===== config.mk =====
export PLATFORM = asap7
export DESIGN_NAME = pipe_hazard_ctrl
export DESIGN_NICKNAME = d
export VERILOG_FILES = /design/src/rtl/pipe_hazard_ctrl.sv
export SDC_FILE = /design/constraint.sdc
export NUM_CORES = 1
export LEC_CHECK = 0
export BUFFER_PORTS_ARGS = -buffer_cell BUFx2_ASAP7_75t_R
export CAP_MARGIN = 25
export CORE_ASPECT_RATIO = 0.8
export CORE_MARGIN = 0.75
export CORE_UTILIZATION = 40
export CORNER = BC
export CTS_CLUSTER_SIZE = 16
export DETAILED_ROUTE_END_ITERATION = 12
export GPL_ROUTABILITY_DRIVEN = 0
export PLACE_DENSITY = 0.71
export REMOVE_ABC_BUFFERS = 1
export SETUP_SLACK_MARGIN = 10.0
export SLEW_MARGIN = 20
export SYNTH_ARGS = -nofsm -noshare
export SYNTH_HDL_FRONTEND = slang
export SYNTH_SLANG_ARGS = --single-unit

===== constraint.sdc =====
# times in ps, capacitances in fF
create_clock -name clk -period 200 [get_ports clk]
set_input_delay 20 -clock clk [delete_from_list [all_inputs] [get_ports clk]]
set_output_delay 20 -clock clk [all_outputs]
set_load 5 [all_outputs]

===== src/rtl/pipe_hazard_ctrl.sv =====
// pipe_hazard_ctrl: stall/flush sequencer for the 5-stage MIPS pipeline.
// Combines load-use hazards, taken branches, a variable-latency data memory
// (with stuck-access timeout) and a fixed-latency MDU into stage-register
// hold/bubble controls. All controls are combinational from registered state
// and current inputs, and are forced low while rst_n is asserted.
// Optional feature macro: STALL_CNT_EN adds a saturating 32-bit StallCnt port.

module pipe_hazard_ctrl #(
    parameter int MDU_LAT = 32,
    parameter int MEM_TO  = 255
) (
    input  logic        clk,
    input  logic        rst_n,
    input  logic        MemReqM,
    input  logic        MemRdyM,
    input  logic        LoadUseD,
    input  logic        BranchTakenD,
    input  logic        MduStartE,
    input  logic        MduUseD,
    output logic        StallF,
    output logic        StallD,
    output logic        FlushD,
    output logic        StallE,
    output logic        FlushE,
    output logic        StallM,
    output logic        FlushM,
    output logic        FlushW,
    output logic        MduBusy,
    output logic        MemErr
`ifdef STALL_CNT_EN
   ,output logic [31:0] StallCnt
`endif
);

    localparam int MW = $clog2(MDU_LAT + 1);
    localparam int TW = $clog2(MEM_TO + 1);

    typedef enum logic [1:0] {RUN, MWAIT, ERR} HazState;

    HazState       state, stateNext;
    logic [TW-1:0] toCnt, toNext, toInc;
    logic [MW-1:0] mduCnt;
    logic          mw, freeze, mduBusyInt, mduHaz, dataHaz, mduLoad;
    logic          stallFInt, stallDInt, stallEInt;

    assign mw         = MemReqM & ~MemRdyM;
    assign freeze     = (state == ERR) | mw;
    assign mduBusyInt = (mduCnt != '0);
    assign mduHaz     = MduStartE & mduBusyInt & ~freeze;
    assign dataHaz    = (LoadUseD | (MduUseD & mduBusyInt)) & ~freeze;
    assign stallFInt  = freeze | mduHaz | dataHaz;
    assign stallDInt  = stallFInt;
    assign stallEInt  = freeze | mduHaz;
    assign mduLoad    = MduStartE & ~mduBusyInt & ~stallEInt & ~freeze;

    // Memory-wait state register and timeout counter
    always_ff @(posedge clk or negedge rst_n) begin
        if (!rst_n) begin
            state <= RUN;
            toCnt <= '0;
        end else begin
            state <= stateNext;
            toCnt <= toNext;
        end
    end

    // Next state: enter MWAIT on a blocked access, time out into absorbing ERR
    always_comb begin
        stateNext = state;
        toNext    = toCnt;
        toInc     = (toCnt == TW'(MEM_TO)) ? toCnt : toCnt + TW'(1);
        case (state)
            RUN: begin
                if (mw) begin
                    toNext    = TW'(1);
                    stateNext = (TW'(1) == TW'(MEM_TO)) ? ERR : MWAIT;
                end
            end
            MWAIT: begin
                if (MemRdyM) begin
                    toNext    = '0;
                    stateNext = RUN;
                end else begin
                    toNext = toInc;
                    if (toInc == TW'(MEM_TO)) begin
                        stateNext = ERR;
                    end
                end
            end
            ERR:     stateNext = ERR;
            default: stateNext = RUN;
        endcase
    end

    // MDU busy counter: loads on an accepted start, otherwise drains to zero
    always_ff @(posedge clk or negedge rst_n) begin
        if (!rst_n) begin
            mduCnt <= '0;
        end else if (mduLoad) begin
            mduCnt <= MW'(MDU_LAT);
        end else if (mduBusyInt) begin
            mduCnt <= mduCnt - MW'(1);
        end
    end

    // Stage controls; holding ID/EX wins over bubbling it when both hazards meet
    always_comb begin
        StallF  = 1'b0;
        StallD  = 1'b0;
        FlushD  = 1'b0;
        StallE  = 1'b0;
        FlushE  = 1'b0;
        StallM  = 1'b0;
        FlushM  = 1'b0;
        FlushW  = 1'b0;
        MduBusy = 1'b0;
        MemErr  = 1'b0;
        if (rst_n) begin
            StallF  = stallFInt;
            StallD  = stallDInt;
            FlushD  = BranchTakenD & ~freeze & ~stallDInt;
            StallE  = stallEInt;
            FlushE  = dataHaz & ~stallEInt;
            StallM  = freeze;
            FlushM  = mduHaz;
            FlushW  = freeze;
            MduBusy = mduBusyInt;
            MemErr  = (state == ERR);
        end
    end

`ifdef STALL_CNT_EN
    // Saturating count of cycles in which the PC is held
    always_ff @(posedge clk or negedge rst_n) begin
        if (!rst_n) begin
            StallCnt <= '0;
        end else if (StallF && (StallCnt != 32'hFFFF_FFFF)) begin
            StallCnt <= StallCnt + 32'd1;
        end
    end
`endif

endmodule


==> metrics.txt, run 1 <==
clk_skew 2.669 ps; final max-slew violation count 0; status finished with violations; Comb pwr share 13.2%; Max transition margin 84.04%; unrepaired setup endpoints after global routing yes; Worst-path clk slew 22 ps; mean number of vias per cell 6.077; DR DRC count 0; Tcrit/Tclk final 103.9%; Post-synth top cells DFFASRHQNx1, AO21x1, AND2x2, AOI21x1, INVx1; Seq pwr share 43.5%; M3 Wirelength 141 um; Leak 12.35 nW; Syn Inst Count 94; Routed WL 276 um; Num CTS Buffers 3; # nets final 152; sw power 55.45 uW; clock network fraction of design power 43.3%; Sum Neg Setup Slack -19.20 ps; max cap viols 0; die width 8.120 um; Crit Path Class flip-flop to output pin; PwrDens 10100 nW/um2; CTS Root Cell BUFx2; synthesis-to-finish area growth 35.03%; max incr delay on CP 46 ps; share of the synthesized area in the top cell type 43.24%; Die H 6.796 um; Die Footprint 55.18 um2; Overall Global Routing Usage 6.738%; WP data arrival 188 ps; CP max FO 8; CP Cell Sequence AND4x2 -> NAND3x2 -> AO21x1 -> OA21x2 -> BUFx6f; first-pass GRT wire length 459 um; failing checks negative setup slack; Internal 135.8 uW; DRT M2 WL 103 um; fmax 4812 MHz; core area 33.80 um2; synth unique cells 29; critical path startpoint mduCnt[3]$_DFFE_PN0P_; post-synth top area cell DFFASRHQNx1; hpwl dp 205.8 um; H-tree Lvls 1; routed vias 1100; sw frac 28.99%; Starting Density 41.50%; Worst-Margin Slew 51.06 ps; Yosys Warn Count 1; # rows 19; worst hold path class input pin to async pin; Post-Synthesis Cell Area 14.03 um2; Async SR Flop Fraction 100.0%; minimum clock period 207.8 ps; io pins 18; largest cells by area after synthesis DFFASRHQNx1, AO21x1, AOI21x1; vias in the first global route 1041; FF-to-FF Start toCnt[4]$_DFFE_PN0P_; Skew-Pair Late Insertion Delay 33 ps; Hold Vio Cnt, Final 0; final setup vio count 4; Synth Flop Type DFFASRHQNx1; DRT iter0 DRCs 34; Antenna diodes 0; Syn Area/Cell 0.1492 um2; hold_ws 8.215 ps; count leader, synth DFFASRHQNx1; Sink Count 16; Initial DRT Pass Iterations 2; fraction of layout cells with a size suffix above 1 44.76%; synthesized flop and latch total 16; critical path data required time 180 ps; CTS tree done; largest net degree at the start of global routing 14; critical path endpoint category output pin; routed length per placed instance 1.525 um; M4 WL 23 um; Worst path slowest cell DFFASRHQNx1; number of port buffers 17; Max IR drop VDD 3026 uV; sequential-to-total area share from yosys stat 43.24%; CP Launch Type flip-flop; worst setup margin -7.824 ps; final global-route overflow total 0; DRT antenna net count 0; buffer depth of the longest clock path 2
## worst paths after layout
check	end	slack, ps	depth (start not counted)
max	StallD	-8	5
min	state[1]$_DFFE_PN0P_	8	3
max reg2reg	toCnt[0]$_DFFE_PN0P_	24	4
min reg2reg	toCnt[7]$_DFFE_PN0P_	43	1
max in group asynchronous	toCnt[1]$_DFFE_PN0P_	152	4
min in group clk	toCnt[0]$_DFFE_PN0P_	10	3
## worst max-delay path, delay by kind of cell (launching register included)
family,cells,cell delay [ps]
AO/OA/AOI/OAI,2,43
buffers and inverters,1,15
flip-flops,1,46
AND/OR/NAND/NOR,2,47
## cells by family (layout without fill, tap and decap cells)
kind of cell | count (synthesis) | after routing | synth area share [%]
AO/OA/AOI/OAI | 34 | 34 | 26.92
XOR/XNOR | 4 | 4 | 4.574
buffers and inverters | 10 | 44 | 4.470
flip-flops | 16 | 16 | 43.24
other | 1 | 16 | 0.3119
AND/OR/NAND/NOR | 29 | 29 | 20.48
## routing by layer
| layer | global-route usage (%) | vias to the layer above | share of wire (%) |
|---|---|---|---|
| M4 | 1.782 | 9 | 8.3 |
| M3 | 14.37 | 58 | 51 |
| M7 | 0 | - | 0 |
| M5 | 2.564 | 0 | 2.5 |
| M1 | - | 419 | - |
| M2 | 14.11 | 614 | 37 |
| M6 | 0 | 0 | 0 |
## sequential cells by signal (all words and copies together), names as in the netlist
name    cells
state       2
mduCnt      6
toCnt       8
## power by group through the flow
stage	Clock [mW]	Combinational, mW	Sequential, mW
3_5_place_dp	0	0.0218	0.0860
6_report	0.0828	0.0253	0.0832
5_1_grt	0.0878	0.0265	0.0832
4_1_cts	0.0841	0.0251	0.0832
2_1_floorplan	0	0.0105	0.0861
3_3_place_gp	0	0.0216	0.0860
## final cells by class
cell class,count,area (um2)
Fill cell,167,14.86
Multi-Input combinational cell,67,7.421
Sequential cell,16,6.065
Timing Repair Buffer,34,2.989
Tap cell,38,1.108
Tie cell,16,0.6998
Clock buffer,4,0.3937
Inverter,6,0.2624
## per-stage QoR
step                util, %  setup slack [ps]  area (um2)  power (mW)  std cells
floorplan                 -             17.02       14.32     0.09660        105
global placement      51.64             17.32       17.45      0.1076        169
detailed placement    51.64             12.54       17.45      0.1078        169
CTS                   55.91            -5.809       18.90      0.1924        181
global route          56.04            -13.30       18.94      0.1974        181
finish                56.04            -7.824       18.94      0.1912        181
## timing repair
| action | 4_1_cts | 5_1_grt |
|---|---|---|
| pin swaps | 6 | 4 |
| endpoints found under the setup margin | 7 | 7 |
| setup buffers | 5 | 0 |
| hold endpoints to repair | 8 | 0 |
| resized for setup | 13 | 2 |
| hold buffers | 3 | 0 |
## placed cells by master, fill, tap and decap left out, types with 2 or more instances in the layout
cell,Yosys,routed
BUFx2,3,16
AND2x2,7,7
AOI21x1,6,6
BUFx3,0,17
AND4x1,2,2
XNOR2x2,4,4
AO21x1,11,11
DFFASRHQNx1,16,16
OR3x1,2,2
OAI21x1,4,4
NAND2x1,2,2
INVx1,6,6
OAI22x1,2,2
AOI22x1,3,3
OA21x2,4,4
BUFx6f,1,3
OR4x2,2,2
OA211x2,2,2
NOR2x1,2,2
AND3x1,4,4
TIEHIx1,1,16
OR3x4,2,2
(Power assumes the default switching activity.)
==> inputs of run 2 (changes only) <==
--- a/config.mk
+++ b/config.mk
@@ -7,14 +7,16 @@
 export LEC_CHECK = 0
 export BUFFER_PORTS_ARGS = -buffer_cell BUFx2_ASAP7_75t_R
 export CAP_MARGIN = 25
+export CELL_PAD_IN_SITES_DETAIL_PLACEMENT = 1
+export CELL_PAD_IN_SITES_GLOBAL_PLACEMENT = 2
 export CORE_ASPECT_RATIO = 0.8
 export CORE_MARGIN = 0.75
-export CORE_UTILIZATION = 40
+export CORE_UTILIZATION = 37
 export CORNER = BC
 export CTS_CLUSTER_SIZE = 16
 export DETAILED_ROUTE_END_ITERATION = 12
 export GPL_ROUTABILITY_DRIVEN = 0
-export PLACE_DENSITY = 0.71
+export PLACE_DENSITY = 0.89
 export REMOVE_ABC_BUFFERS = 1
 export SETUP_SLACK_MARGIN = 10.0
 export SLEW_MARGIN = 20
==> run 2 against run 1 <==
  * The flow now finishes without violations
  * Count of clock-buffer cells in the layout down 1
  * Fmax grew 4.2%
  * Wire length decreased by 1.4%
  * Clock power shrank 33%
  * Total power decreased by 15%
  * Largest power group unchanged
==> metrics.txt, run 2 (synthesis results as in run 1) <==
max cap viols 0; mean number of vias per cell 5.765; delay-heaviest family, CP flip-flops; M4 WL 16 um; Hold Vio Cnt, Final 0; filler cell count 263; CP Cell Sequence AND4x2 -> NAND3x2 -> AO21x1 -> OA21x2 -> BUFx6f; core area 37.03 um2; hpwl dp 208.5 um; Inst Count DP 169; Initial DRT Pass Iterations 2; Leak 11.93 nW; Skew-Pair Late Insertion Delay 32 ps; final max-slew violation count 0; DRT M2 WL 111 um; Tcrit/Tclk final 99.72%; Sink Count 16; Routed WL 272 um; minimum clock period 199.4 ps; # rows 20; Starting Density 37.87%; status finished clean; critical path endpoint category output pin; Sum Neg Setup Slack 0 ps; most frequent cells in the layout DFFASRHQNx1, TIEHIx1, BUFx3; fmax 5014 MHz; Die Footprint 58.73 um2; final setup vio count 0; Worst path slowest cell DFFASRHQNx1; die width 8.383 um; Crit Path Class flip-flop to output pin; placed cell area 17.34 um2; Most flops, register toCnt; max incr delay on CP 46 ps; Max IR drop VDD 2464 uV; first-pass GRT wire length 467 um; Non-Filler Instances 179; hold_ws 5.466 ps; Max transition margin 78.49%; CTS Root Cell BUFx2; buffer depth of the longest clock path 2; fraction of layout cells with a size suffix above 1 43.17%; DR DRC count 0; clk_skew 2.811 ps; Worst-path clk slew 20 ps; DRT iter0 DRCs 14; # nets final 149; Num CTS Buffers 3; Worst-Margin Slew 68.82 ps; unrepaired setup endpoints after global routing yes; CP max FO 6; io pins 18; PwrDens 8764 nW/um2; routed length per placed instance 1.520 um; Antenna diodes 0; M3 Wirelength 136 um; biggest regs toCnt x8, mduCnt x6, state x2; critical path data required time 180 ps; worst hold path class input pin to async pin; Die H 7.006 um; WP buf/inv 1; synthesis-to-finish area growth 32.22%; largest net degree at the start of global routing 24; number of port buffers 17; routed vias 1032; Overall Global Routing Usage 6.312%; DRT antenna net count 0; CTS tree done; Final Util 50.08%; final global-route overflow total 0; vias in the first global route 1030; post-route cell area 18.55 um2; WP data arrival 179 ps; H-tree Lvls 1; CP Launch Type flip-flop; max reg flops 8
run 2: cell types whose count changed in the layout (fill, tap and decap cells not counted), sizes merged:
cell,change
BUF,-4
run 2: final cells by class:
cell class,count,area [um2],share of cell area (%)
tie cells,16,0.6998,3.774
repair buffers,31,2.712,14.62
well taps,40,1.166,6.289
clock buffers,3,0.2187,1.179
multi-input cells,67,7.421,40.02
flip-flops and latches,16,6.065,32.70
inverters,6,0.2624,1.415
run 2: final timing paths:
path                                        from  slack [ps]  cells after the start                    to
max in group asynchronous                  rst_n         178                      2  toCnt[7]$_DFFE_PN0P_
hold / removal                             rst_n           5                      2  state[0]$_DFFE_PN0P_
min in group clk                         MemRdyM           9                      3  toCnt[0]$_DFFE_PN0P_
hold reg to reg             toCnt[7]$_DFFE_PN0P_          42                      1  toCnt[7]$_DFFE_PN0P_
setup reg to reg            toCnt[0]$_DFFE_PN0P_          19                      4  toCnt[4]$_DFFE_PN0P_
setup / recovery           mduCnt[3]$_DFFE_PN0P_         0.6                      5                StallD
run 2: what timing repair did:
| action | 4_1_cts | 5_1_grt |
|---|---|---|
| gates resized for setup | 13 | 0 |
| hold buffers | 1 | 0 |
| setup endpoints to repair | 7 | 7 |
| endpoints found under the hold margin | 16 | 0 |
| setup buffers | 4 | 2 |
| pin swaps | 5 | 4 |
run 2: layer usage:
layer	up-vias	global-route usage, %	share of wire (%)
M4	10	1.516	5.9
M6	0	0	0
M3	32	12.68	50
M2	578	14.18	41
M5	0	2.535	2.9
M7	-	0	0
M1	412	-	-
run 2: where the power goes:
part	leakage [nW]	internal (mW)	switching [mW]
Sequential	1.84	0.0834	0
Combinational	9.96	0.00872	0.0148
Clock	0.130	0.0205	0.0352
Total	11.9	0.113	0.0499
run 2: stage by stage:
step / power, mW / worst slack (ps)
after floorplan: 0.09660 / 17.02
after global placement: 0.1070 / 12.98
after detailed placement: 0.1072 / 10.27
after CTS: 0.1638 / -3.602
after global routing: 0.1695 / -5.520
final: 0.1625 / 0.5509
